### src/rtl/nvme_sq_arbiter.sv
// NVMe submission-queue arbiter: burst-limited round robin over NUM_SQ rings, one fetch request at a time.
// Optional `NVME_ADMIN_PRIO_EN: a non-empty admin queue (q0) wins every SELECT and does not move rr_ptr.
module nvme_sq_arbiter #(
    parameter int unsigned QID_W   = 2,
    parameter int unsigned PTR_W   = 4,
    parameter int unsigned BURST_W = 3
) (
    input  logic                        clk,
    input  logic                        reset_n,
    input  logic                        ctrl_en,
    input  logic                        db_valid,
    input  logic [QID_W-1:0]            db_qid,
    input  logic [PTR_W-1:0]            db_tail,
    input  logic [BURST_W-1:0]          arb_burst,
    output logic                        fetch_valid,
    output logic [QID_W-1:0]            fetch_qid,
    output logic [PTR_W-1:0]            fetch_slot,
    input  logic                        fetch_ready,
    output logic [(2**QID_W)*PTR_W-1:0] sq_head,
    output logic                        arb_busy
);

    localparam int unsigned NUM_SQ = 2**QID_W;

    typedef enum logic [1:0] {IDLE, SELECT, ISSUE} state_t;

    state_t             state;
    logic [PTR_W-1:0]   head [NUM_SQ];
    logic [PTR_W-1:0]   tail [NUM_SQ];
    logic [QID_W-1:0]   rr_ptr;
    logic [BURST_W-1:0] burst_cnt;

    logic [NUM_SQ-1:0]  nonempty;
    logic               any_pending;
    logic [QID_W-1:0]   grant;
    logic               grant_found;
    logic [QID_W-1:0]   scan_idx;
    logic [PTR_W-1:0]   next_head;
    logic               burst_end;

    always_comb begin
        nonempty = '0;
        for (int unsigned q = 0; q < NUM_SQ; q++) begin
            nonempty[q] = (head[q] != tail[q]);
        end
        any_pending = |nonempty;
    end

    always_comb begin
        grant       = rr_ptr;
        grant_found = 1'b0;
        scan_idx    = rr_ptr;
        for (int unsigned i = 0; i < NUM_SQ; i++) begin
            scan_idx = rr_ptr + QID_W'(i);
            if (!grant_found && nonempty[scan_idx]) begin
                grant       = scan_idx;
                grant_found = 1'b1;
            end
        end
`ifdef NVME_ADMIN_PRIO_EN
        if (nonempty[0]) begin
            grant       = '0;
            grant_found = 1'b1;
        end
`endif
    end

    // Empty check uses the pre-edge tail; a same-cycle doorbell is seen on the queue's next turn.
    assign next_head = head[fetch_qid] + PTR_W'(1);
    assign burst_end = (burst_cnt == arb_burst) || (next_head == tail[fetch_qid]);

    always_comb begin
        sq_head = '0;
        for (int unsigned q = 0; q < NUM_SQ; q++) begin
            sq_head[q*PTR_W +: PTR_W] = head[q];
        end
    end

    assign arb_busy = (state != IDLE);

    always_ff @(posedge clk or negedge reset_n) begin
        if (!reset_n) begin
            state       <= IDLE;
            rr_ptr      <= '0;
            burst_cnt   <= '0;
            fetch_valid <= 1'b0;
            fetch_qid   <= '0;
            fetch_slot  <= '0;
            for (int unsigned q = 0; q < NUM_SQ; q++) begin
                head[q] <= '0;
                tail[q] <= '0;
            end
        end else if (!ctrl_en) begin
            state       <= IDLE;
            rr_ptr      <= '0;
            burst_cnt   <= '0;
            fetch_valid <= 1'b0;
            fetch_qid   <= '0;
            fetch_slot  <= '0;
            for (int unsigned q = 0; q < NUM_SQ; q++) begin
                head[q] <= '0;
                tail[q] <= '0;
            end
        end else begin
            if (db_valid) begin
                tail[db_qid] <= db_tail;
            end
            case (state)
                IDLE: begin
                    if (any_pending) begin
                        state <= SELECT;
                    end
                end
                SELECT: begin
                    if (grant_found) begin
                        fetch_qid   <= grant;
                        fetch_slot  <= head[grant];
                        fetch_valid <= 1'b1;
                        burst_cnt   <= '0;
                        state       <= ISSUE;
                    end else begin
                        state <= IDLE;
                    end
                end
                ISSUE: begin
                    if (fetch_ready) begin
                        head[fetch_qid] <= next_head;
                        burst_cnt       <= burst_cnt + BURST_W'(1);
                        if (burst_end) begin
                            fetch_valid <= 1'b0;
                            state       <= IDLE;
`ifdef NVME_ADMIN_PRIO_EN
                            if (fetch_qid != '0) begin
                                rr_ptr <= fetch_qid + QID_W'(1);
                            end
`else
                            rr_ptr <= fetch_qid + QID_W'(1);
`endif
                        end else begin
                            fetch_slot <= next_head;
                        end
                    end
                end
                default: state <= IDLE;
            endcase
        end
    end

endmodule

### config.mk
export PLATFORM = asap7
export DESIGN_NAME = nvme_sq_arbiter
export DESIGN_NICKNAME = d
export VERILOG_FILES = /design/src/rtl/nvme_sq_arbiter.sv
export SDC_FILE = /design/constraint.sdc
export NUM_CORES = 1
export LEC_CHECK = 0
export BUFFER_PORTS_ARGS = -buffer_cell BUFx2_ASAP7_75t_R
export CORE_ASPECT_RATIO = 1.2
export CORE_UTILIZATION = 35
export CORNER = WC
export CTS_BUF_LIST = BUFx8_ASAP7_75t_R
export DETAILED_ROUTE_END_ITERATION = 7
export HOLD_SLACK_MARGIN = 15.0
export SYNTH_ARGS = -nofsm -noshare
export SYNTH_HDL_FRONTEND = slang
export SYNTH_SLANG_ARGS = --single-unit
### constraint.sdc
# times in ps, capacitances in fF
create_clock -name clk -period 1540 [get_ports clk]
set_input_delay 308 -clock clk [delete_from_list [all_inputs] [get_ports clk]]
set_output_delay 308 -clock clk [all_outputs]
set_load 5 [all_outputs]
# Word level (Yosys, flattened, before mapping)
# Index checks and enable logic that the tools add are counted.
# op_classes
addsub	6
n_mul	0
div_mod_pow	0
magnitude_cmp	9
n_eq_ne	20
shifts	0
mux	62
n_bitwise	3
reduce_logical	19
# ops
op	count
two-way mux 16 bit	5
two-way mux 4 bit	12
bitwise mux 16 bit	2
two-way mux 2 bit	15
binary-select mux 4 bit (select 2 bit)	3
demux 4 bit (select 2 bit)	2
!= test 4 bit	4
!= test 3 bit (second input constant)	5
< comparator 2 x 3 -> 1 bit (second input constant)	4
two-way mux 1 bit	12
!= test 2 x 1 -> 1 bit (second input constant)	6
greater-or-equal comparator 3 bit (second input constant)	3
two-way mux 3 bit	3
NOT 2 -> 3 bit	3
AND reduction 3 bit	3
binary-select mux 1 bit (select 2 bit)	4
case mux 4 bit (2 select lines)	1
AND reduction 4 bit	2
< comparator 3 x 1 -> 1 bit (second input constant)	2
case mux 2 bit (3 select lines)	1
case mux 3 bit (2 select lines)	1
logical AND 1 bit	5
adder 2 x 1 -> 2 bit (second input constant)	2
adder 2 bit (second input constant)	2
14 further kinds	17
# totals
ff_bits	46
latch_bits	0
ram_bits	0
romBits	0
input_bits	14
output_inout_bits	24
word_cells	133
n_memories	0

# Depth between registers and ports, before layout
# Gate-level depths: netlist (run 1).
# depth
ltp_word	20
ltp_mapped	11
mapped_depth_nobuf	8

# Worst setup path after synthesis (run 1)
# Ideal clock, no wire load.
# synth_timing
kind	register -> register
start	register fetch_qid[0]
end	register fetch_slot[3]
setup_ps	34.8
t_arrival_ps	560.2
required_ps	1505.2
slack_ps	945.0
stages_incl_launch_ff	12
n_path_buf	4
period_less_slack_ps	595.0
cell_sequence	DFFASRHQNx1 BUFx12f BUFx12f BUFx2 OA211x2 NOR2x1 XNOR2x2 OA211x2 AO221x1 BUFx6f AOI21x1 OA31x2
# synth_via
elab_chain_cells	9
elab_cells_between_ends	16
classes_between	1 x add/sub; 2 x eq/ne; 10 x mux; 1 x bitwise; 2 x reduce/logical
# synth_lines
element	line	text
from (decl)	16	output logic [QID_W-1:0] fetch_qid,
from (signal assigned)	116	fetch_qid <= grant;
NOT 2 -> 3 bit (not written as such) *	69, 70	
binary-select mux 4 bit (select 2 bit)	69	assign next_head = head[fetch_qid] + PTR_W'(1);
two-way mux 4 bit (not written as such) (2 in series)	69	
adder 4 x 1 -> 4 bit	69	
== test 4 bit / two-way mux 4 bit (equally long branches)	70, 129	
logical OR 1 bit / two-way mux 4 bit (equally long branches)	70, 126	
!= test 3 bit (no source line) / case mux 4 bit (2 select lines) (equally long branches)	-	
AND reduction 4 bit (no source line) / two-way mux 4 bit (equally long branches)	-	
to (signal assigned)	117	fetch_slot <= head[grant];
to (signal assigned)	140	fetch_slot <= next_head;
to (decl)	17	output logic [PTR_W-1:0] fetch_slot,
# Every way passes the cells marked *; elsewhere a longest branch is shown, timed or not. The select of a mux whose other input is x is not followed.
# A chain may end at the register's enable or synchronous reset.

# Final worst setup path (run 1)
# layout_timing
start	register fetch_qid[1]
end	register fetch_slot[3]
# The elaborated chain is that of the path after synthesis.

==> qor.csv, run 1 <==
stage;metric;value;unit
worst_setup_path;cell mode on critical path;OA211x2;
layout;Util after Layout;39.3;%
power_and_ir_drop;Comb pwr share;52.9;%
die;DIE WIDTH;12.9;µm
cts;worst-case clock buffer depth;2;
worst_setup_path;Cell Chain, Critical Path;INVx2 -> OA211x2 -> AO21x1 -> OR5x1 -> OA211x2 -> AO221x1 -> AOI21x1 -> OA31x2;
yosys;count of different cell masters after synthesis;37;
yosys;ys async rst share;100;%
power_and_ir_drop;Flop pwr share;26.3;%
worst_setup_path;Worst path max stage delay;162;ps
routing;initial drt markers;121;
yosys;Syn Area/Cell;0.138;µm²
timing;Sum Neg Setup Slack;0;ps
timing;Final min period;706;ps
power_and_ir_drop;Clk network pwr share;20.9;%
power_and_ir_drop;Max VDD drop;0.860;mV
die;Die Ht;15.1;µm
grt;gr busiest metal;M2;
placed_design;Port Buffers;37;
yosys;post-synthesis simple-gate area fraction;18.6;%
layout;post-route insts no fill;513;
grt;first-pass GRT wire length;1.69;mm
cts;Post-CTS Resized;0;
cts;clock tree from TritonCTS;built;
routing;vias per cell;6.78;
grt;M4 track demand over resource;1.46;%
grt;Total Routing Usage GR;6.91;%
worst_setup_path;Critical Path Fanout Max;15;
timing;Min Hold Slack;102;ps
yosys;Ys Warns;1;
yosys;complex-gate fraction of the synthesized area;24.6;%
routing;# DRC;0;
cts;Clock transition at path regs;28;ps
cts;Clock Latency Late Sink;71;ps
power_and_ir_drop;sw frac;41.2;%
timing;RSZ-0062 raised after global routing;no;
yosys;XOR/XNOR Fraction of Synth Area;11.5;%
layout;share of cells above drive strength 1;37.9;%
placed_design;gpl congestion;0.582;
grt;M2 GRT Util;15.3;%
worst_setup_path;Crit. End Element;flip-flop;
yosys;largest family of logic cells by synthesized area;compound AO/OA/AOI/OAI gates;
cts;postcts setup bufs;0;
power_and_ir_drop;internal power;0.0000571;W
timing;Tightest Pin Transition;252;ps
timing;Final Hold Fails;0;
worst_setup_path;Worst Path Required;1586;ps
status;status;finished, final reports clean;
placed_design;Post-Place Cells;505;
die;die area;196;µm²
layout;Nets;430;
grt;grt total ovfl;0;
grt;vias in the first global route;3158;
power_and_ir_drop;Cell Pwr Density;1770;nW/µm²
yosys;synthesis-stage register bit count;46;
layout;commonest non-fill, non-tap cells in the layout;46 x DFFASRHQNx1, 46 x TIEHIx1, 39 x INVx1, 39 x BUFx2, 34 x NAND2x1;
yosys;top_reg_cell synth;DFFASRHQNx1;
worst_setup_path;Setup crit start kind;flip-flop;
grt;largest net degree at the start of global routing;38;
placed_design;dpl hpwl;851;µm
timing;Final Skew;4.18;ps
worst_setup_path;Data arrival, critical path;751;ps
routing;ANT nets after route;0;
timing;Max transition margin;21.1;%
worst_setup_path;Crit Path Class;reg2reg;
layout;multi-input logic area;27.5;µm²
cts;cts hold-fix bufs;0;
cts;Num CTS Buffers;5;
power_and_ir_drop;leakage;590;nW
die;# IOs;38;
yosys;area of the mapped netlist;50.3;µm²
yosys;register area share after synthesis;34.6;%
die;num rows;48;
timing;Final Max Slew Viols;0;
cts;CTS H-tree lvls;2;
run;maxcap violations;0;
worst_setup_path;Slowest-stage cell, CP;DFFASRHQNx1;
timing;final setup fails;0;
layout;Fillers;699;
power_and_ir_drop;Net Switching;0.0000405;W
yosys;Mapped Cells;366;
die;Initial Util;35.6;%
layout;Reg area;17.4;µm²
worst_hold_path;worst hold path type;reg2reg;
die;Core ar.;141;µm²
yosys;adder-cell area share of the yosys netlist;0;%
timing;fin crit share;45.8;%
layout;# diodes;0;
routing;Total Routed Length;1.10;mm
cts;clk root buf;BUFx8;
cts;# clock sinks;46;
routing;Vias;3476;
layout;synth-to-layout area growth;10.5;%
timing;fmax;1.42;GHz
routing;first-pass detailed-route iteration total;4;
grt;M3 usage;15.0;%
power_and_ir_drop;total power after layout;0.0000982;W
routing;WL per Instance;2.14;µm
[cells by family (layout without fill, tap and decap cells)]
| kind of cell | after synthesis | in the layout |
|---|---|---|
| compound gates | 97 | 97 |
| xor+xnor | 36 | 36 |
| buf+inv | 82 | 88 |
| flops | 46 | 46 |
| other cells | 1 | 46 |
| simple gates | 104 | 104 |
[path summary, 6_finish.rpt]
check                                  start       endpoint  slack (ps)  cells past startpoint
min in group asynchronous            reset_n  fetch_slot[1]         236                      1
worst min register to register   fetch_valid    fetch_valid         102                      2
max in group asynchronous            reset_n       tail[13]        1126                      2
worst max register to register  fetch_qid[1]  fetch_slot[3]         834                      8
worst max-delay path            fetch_qid[1]  fetch_slot[3]         834                      8
worst min-delay path             fetch_valid    fetch_valid         102                      2
[cells in the mapped netlist, types with 2 or more instances]
master	n	area, µm²
OA21x2	7	0.714
OR4x1	5	0.510
AO32x1	7	0.816
AO21x1	12	1.05
XNOR2x2	20	3.21
NOR2x1	10	0.875
OAI21x1	4	0.467
XOR2x2	16	2.57
AO221x1	5	0.729
OA211x2	30	3.50
AO22x1	6	0.787
DFFASRHQNx1	46	17.4
AOI21x1	3	0.350
OR2x2	8	0.700
INVx1	39	1.71
BUFx4f	2	0.233
OA33x2	2	0.292
BUFx12f	2	0.525
OR3x1	14	1.22
AO211x2	4	0.933
NAND2x1	34	2.97
AND4x1	5	0.510
OAI22x1	9	1.31
AOI211x1	5	0.875
AND2x2	19	1.66
AND3x1	6	0.525
BUFx2	36	2.62
[routing by layer]
metal | part of all wire, % | wire, µm
M2 | 38 | 413
M3 | 54 | 587
M4 | 6.8 | 75
M5 | 1.8 | 20
M6 | 0 | 0
M7 | 0 | 0
[critical path, delay by kind of cell (launching register included)]
| kind | cells | cell delay (ps) |
|---|---|---|
| compound gates | 6 | 373 |
| flops | 1 | 162 |
| buf+inv | 1 | 68 |
| simple gates | 1 | 73 |
[stage by stage]
step | setup slack [ps] | instance area, µm²
after floorplan | 945 | 52.3
after global placement | 811 | 54.4
after detailed placement | 805 | 54.4
after CTS | 838 | 55.6
after global routing | 816 | 55.6
final | 834 | 55.6
[state kept, by name, indices dropped and copies added, names as in the netlist]
name         cells
fetch_qid        2
tail            16
state            2
fetch_valid      1
burst_cnt        3
sq_head         16
rr_ptr           2
fetch_slot       4
[cell type report]
class	instances	area share, %
clock buffer	6	1.89
clock inverter	2	0.262
inverter	41	3.30
multi-input combinational	237	49.4
sequential	46	31.3
tap	96	5.03
tie	46	3.62
timing repair buffer	39	5.11
[power by group through the flow]
| stage | Combinational (W) | Clock [W] | Sequential [W] |
|---|---|---|---|
| floorplan | 0.0000479 | 0 | 0.0000254 |
| global placement | 0.0000516 | 0 | 0.0000262 |
| detailed placement | 0.0000520 | 0 | 0.0000261 |
| CTS | 0.0000520 | 0.0000207 | 0.0000257 |
| global route | 0.0000543 | 0.0000215 | 0.0000260 |
| finish | 0.0000519 | 0.0000205 | 0.0000258 |
(Power assumes the default switching activity.)
==> run 2: changes to the inputs <==
- clock period: 1540 -> 660 ps (I/O delays scaled with it)
==> qor.csv, run 2 (synthesized netlist as in run 1, its figures left out) <==
stage;metric;value;unit;change
worst_setup_path;Crit. End Element;flip-flop;;
placed_design;Port Buffers;37;;unchanged
routing;initial drt markers;89;;-26%
layout;post-route insts no fill;519;;+1.2%
die;Initial Util;35.6;%;unchanged
timing;Final Max Slew Viols;0;;unchanged
cts;Clock Latency Late Sink;70;ps;about the same
timing;Final Hold Fails;0;;unchanged
grt;Total Routing Usage GR;7.17;%;+0.26 points
routing;M3 WL;603;µm;+2.7%
routing;# DRC;0;;unchanged
die;Core ar.;141;µm²;unchanged
timing;Final Skew;3.72;ps;-0.460 ps
routing;WL per Instance;2.24;µm;+5.0%
routing;M2 wire length;436;µm;+5.6%
layout;Nets;436;;+1.4%
timing;RSZ-0062 raised after global routing;no;;
power_and_ir_drop;Max VDD drop;2.74;mV;+220%
cts;worst-case clock buffer depth;2;;unchanged
die;Die Ht;15.1;µm;unchanged
cts;clk root buf;BUFx8;;
timing;Min Hold Slack;101;ps;-0.859 ps
grt;first-pass GRT wire length;1.73;mm;+2.1%
layout;synth-to-layout area growth;11.4;%;
grt;vias in the first global route;3172;;+0.44%
placed_design;Post-Place Cells;511;;+1.2%
cts;Clock transition at path regs;25;ps;-3 ps
worst_setup_path;Setup crit start kind;flip-flop;;
timing;fin crit share;95.0;%;+49 points
timing;Max transition margin;32.1;%;+11 points
worst_hold_path;worst hold path type;in2async;;
timing;final setup fails;0;;unchanged
grt;largest net degree at the start of global routing;38;;unchanged
die;# IOs;38;;unchanged
cts;postcts setup bufs;0;;unchanged
worst_setup_path;Worst Path Required;701;ps;-884 ps
routing;Vias;3611;;+3.9%
cts;cts hold-fix bufs;0;;unchanged
layout;Fillers;701;;+0.29%
cts;Post-CTS Resized;0;;unchanged
layout;# diodes;0;;unchanged
worst_setup_path;Data arrival, critical path;668;ps;-83 ps
timing;Final min period;627;ps;-78.9 ps
status;status;finished, final reports clean;;
layout;commonest non-fill, non-tap cells in the layout;46 x DFFASRHQNx1, 46 x TIEHIx1, 43 x BUFx2, 40 x INVx1, 34 x NAND2x1;;
routing;M4 routed WL;91;µm;+21%
power_and_ir_drop;leakage;599;nW;+1.7%
placed_design;dpl hpwl;879;µm;+3.4%
worst_setup_path;Crit Path Class;reg2reg;;
run;maxcap violations;0;;unchanged
power_and_ir_drop;Cell Pwr Density;4070;nW/µm²;+130%
routing;first-pass detailed-route iteration total;4;;unchanged
routing;Total Routed Length;1.17;mm;+6.2%
placed_design;gpl congestion;0.601;;+3.3%
cts;Num CTS Buffers;5;;unchanged
grt;grt total ovfl;0;;unchanged
die;die area;196;µm²;unchanged
timing;fmax;1.60;GHz;+13%
cts;# clock sinks;46;;unchanged
placed_design;placed inst area;55.0;µm²;+0.96%
die;num rows;48;;unchanged
timing;Tightest Pin Transition;217;ps;-35.2 ps
layout;final instance area;56.1;µm²;+0.86%
cts;CTS H-tree lvls;2;;unchanged
timing;Sum Neg Setup Slack;0;ps;unchanged
routing;ANT nets after route;0;;unchanged
cts;clock tree from TritonCTS;built;;
routing;vias per cell;6.96;;+2.7%
layout;share of cells above drive strength 1;38.5;%;+0.64 points
worst_setup_path;Critical Path Fanout Max;37;;+22
power_and_ir_drop;total power after layout;0.000228;W;+130%
die;DIE WIDTH;12.9;µm;unchanged
[run 2: changes by cell type in the layout (fill, tap and decap cells not counted), sizes merged]
cell | before | now
BUF | 45 | 51
[run 2: power by group]
part	leakage, nW	switching [W]	internal, W
sequential	89.2	0.00000650	0.0000525
clock	20.9	0.0000216	0.0000247
combinational	489	0.0000661	0.0000562
total	599	0.0000942	0.000133
[run 2: path summary, 6_finish.rpt]
path	depth (start not counted)	slack, ps	from	to
min reg2reg	2	103	fetch_valid	fetch_valid
max reg2reg	9	33	fetch_qid[0]	fetch_slot[3]
max	9	33	fetch_qid[0]	fetch_slot[3]
max in group asynchronous	2	407	reset_n	fetch_qid[1]
min	1	101	reset_n	burst_cnt[0]
min in group clk	2	103	fetch_valid	fetch_valid
[run 2: routing by layer]
layer / vias to the layer above / share of wire, % / GRT usage, %
M2: 2065 / 37 / 15.7
M5: 0 / 2.8 / 1.95
M1: 1312 / - / -
M4: 29 / 7.8 / 1.81
M6: 0 / 0 / 0
M3: 205 / 52 / 15.3
M7: - / 0 / 0
[run 2: cell type report]
type,count,area [µm²],area share (%)
clock buffer,6,1.05,1.87
clock inverter,2,0.102,0.182
inverter,41,1.84,3.27
multi-input combinational,237,27.5,49.0
sequential,46,17.4,31.1
tap,96,2.80,4.99
tie,46,2.01,3.59
timing repair buffer,45,3.37,6.00
[run 2: stage by stage]
| stage | utilization, % | setup slack (ps) |
|---|---|---|
| after CTS | 39.7 | 36.1 |
| after floorplan | - | 65.0 |
| after detailed placement | 38.9 | 37.5 |
| after global placement | 38.9 | 40.6 |
| after global routing | 39.7 | 19.2 |
| final | 39.7 | 33.0 |
[run 2: worst max-delay path: stages, from the launching register on]
cell,delay [ps]
DFFASRHQNx1,88
BUFx6f,55
NAND2x1,20
OA211x2,56
AO21x1,45
OR5x1,74
OA211x2,55
AO221x1,94
AOI21x1,46
OA31x2,54
==> run 3: changes to the inputs <==
- CELL_PAD_IN_SITES_DETAIL_PLACEMENT: unset -> 1
- CELL_PAD_IN_SITES_GLOBAL_PLACEMENT: unset -> 2
- PLACE_DENSITY_LB_ADDON: unset -> 0.1
==> qor.csv, run 3 (synthesized netlist as in run 1, its figures left out) <==
stage;metric;value;unit;change
die;Core ar.;141;µm²;unchanged
layout;commonest non-fill, non-tap cells in the layout;46 x DFFASRHQNx1, 46 x TIEHIx1, 46 x BUFx2, 39 x INVx1, 34 x NAND2x1;;
grt;grt total ovfl;0;;unchanged
routing;WL per Instance;2.48;µm;+10%
die;DIE WIDTH;12.9;µm;unchanged
timing;setup ws final;34.5;ps;+1.48 ps
routing;Total Routed Length;1.29;mm;+11%
power_and_ir_drop;Max VDD drop;1.50;mV;-45%
worst_setup_path;Critical Path Fanout Max;16;;-57%
placed_design;gpl congestion;0.595;;-0.95%
cts;postcts setup bufs;0;;unchanged
worst_setup_path;Worst Path Required;703;ps;+2 ps
worst_setup_path;Cell Chain, Critical Path;BUFx3 -> OR2x2 -> OAI21x1 -> AO21x1 -> OR5x1 -> OA211x2 -> AO221x2 -> AOI21x1 -> OA31x2;;
timing;RSZ-0062 raised after global routing;no;;
timing;final setup fails;0;;unchanged
worst_setup_path;Crit Path Class;reg2reg;;
routing;Vias;3590;;-0.58%
routing;M2 wire length;492;µm;+13%
timing;Final Hold Fails;0;;unchanged
cts;clk root buf;BUFx8;;
layout;share of cells above drive strength 1;39.4;%;+0.90 points
placed_design;dpl hpwl;1.02;mm;+16%
routing;initial drt markers;101;;+13%
die;die area;196;µm²;unchanged
cts;# clock sinks;46;;unchanged
routing;# DRC;0;;unchanged
cts;Num CTS Buffers;5;;unchanged
timing;Final Max Slew Viols;0;;unchanged
routing;M3 WL;696;µm;+15%
status;status;finished, final reports clean;;
die;# IOs;38;;unchanged
routing;uppermost routed layer;M5;;
timing;Final min period;625;ps;-1.48 ps
grt;Total Routing Usage GR;8.09;%;+0.91 points
timing;fin crit share;94.8;%;-0.22 points
timing;Final Skew;4.59;ps;+0.875 ps
grt;vias in the first global route;3256;;+2.6%
die;Die Ht;15.1;µm;unchanged
routing;M4 routed WL;69;µm;-24%
placed_design;pre-CTS setup slack;18.4;ps;-19.1 ps
worst_hold_path;worst hold path type;in2async;;
worst_setup_path;Slowest-stage cell, CP;DFFASRHQNx1;;
grt;first-pass GRT wire length;1.92;mm;+11%
routing;ANT nets after route;0;;unchanged
placed_design;Port Buffers;37;;unchanged
timing;Sum Neg Setup Slack;0;ps;unchanged
worst_setup_path;Worst path max stage delay;112;ps;+18 ps
cts;cts hold-fix bufs;0;;unchanged
die;Initial Util;35.6;%;unchanged
cts;worst-case clock buffer depth;2;;unchanged
cts;CTS H-tree lvls;2;;unchanged
worst_setup_path;Data arrival, critical path;668;ps;about the same
cts;Clock transition at path regs;28;ps;+4 ps
layout;Nets;439;;+0.69%
die;num rows;48;;unchanged
layout;# diodes;0;;unchanged
timing;Max transition margin;32.8;%;+0.60 points
power_and_ir_drop;leakage;605;nW;+0.91%
run;maxcap violations;0;;unchanged
timing;Tightest Pin Transition;215;ps;-1.94 ps
grt;largest net degree at the start of global routing;34;;-11%
worst_setup_path;Setup crit start kind;flip-flop;;
worst_setup_path;Crit. End Element;flip-flop;;
cts;clock tree from TritonCTS;built;;
timing;fmax;1.60;GHz;+0.24%
power_and_ir_drop;Cell Pwr Density;4120;nW/µm²;+1.3%
cts;Post-CTS Resized;0;;unchanged
layout;synth-to-layout area growth;12.0;%;
routing;first-pass detailed-route iteration total;4;;unchanged
routing;vias per cell;6.88;;-1.2%
cts;Clock Latency Late Sink;72;ps;+2 ps
## run 3: cell count changes in the layout (fill, tap and decap cells not counted), sizes merged
cell / delta
BUF: +3
## run 3: power breakdown
part           switching, W  internal, W
combinational     0.0000670    0.0000572
sequential       0.00000687    0.0000524
clock             0.0000229    0.0000251
## run 3: critical path, delay by kind of cell, from the launching register on
| kind | cells | cell delay (ps) |
|---|---|---|
| compound gates | 6 | 293 |
| simple gates | 2 | 120 |
| flops | 1 | 112 |
| buf+inv | 1 | 69 |
## run 3: path summary, 6_finish.rpt
kind	cells past startpoint	to	slack [ps]	startpoint
hold reg to reg	2	fetch_valid	104	fetch_valid
setup / recovery	9	fetch_slot[3]	35	fetch_qid[0]
setup reg to reg	9	fetch_slot[3]	35	fetch_qid[0]
hold / removal	1	fetch_slot[2]	95	reset_n
max in group asynchronous	2	tail[13]	411	reset_n
min in group clk	2	fetch_valid	104	fetch_valid
## run 3: final cells by class
type / instances / area, µm²
clock buffer: 6 / 1.05
clock inverter: 2 / 0.146
fill: 880 / 85.0
inverter: 41 / 1.84
multi-input combinational: 237 / 27.5
sequential: 46 / 17.4
tap: 96 / 2.80
tie: 46 / 2.01
timing repair buffer: 48 / 3.59
## run 3: metrics by stage
step                      cell area, µm²  power (W)  util [%]  instances  hold slack [ps]
after floorplan                     52.3   0.000170         -        411              101
after detailed placement            55.2   0.000186      39.0        514              105
final                               56.4   0.000232      39.9        522             95.1
after global placement              55.2   0.000185      39.0        514              104
after CTS                           56.4   0.000234      39.9        522              103
after global routing                56.4   0.000242      39.9        522              105
## run 3: routing by layer
metal | up-vias | track usage (%)
M1 | 1318 | -
M2 | 2073 | 17.3
M3 | 164 | 18.1
M4 | 35 | 1.50
M5 | 0 | 1.91
M6 | 0 | 0
M7 | - | 0
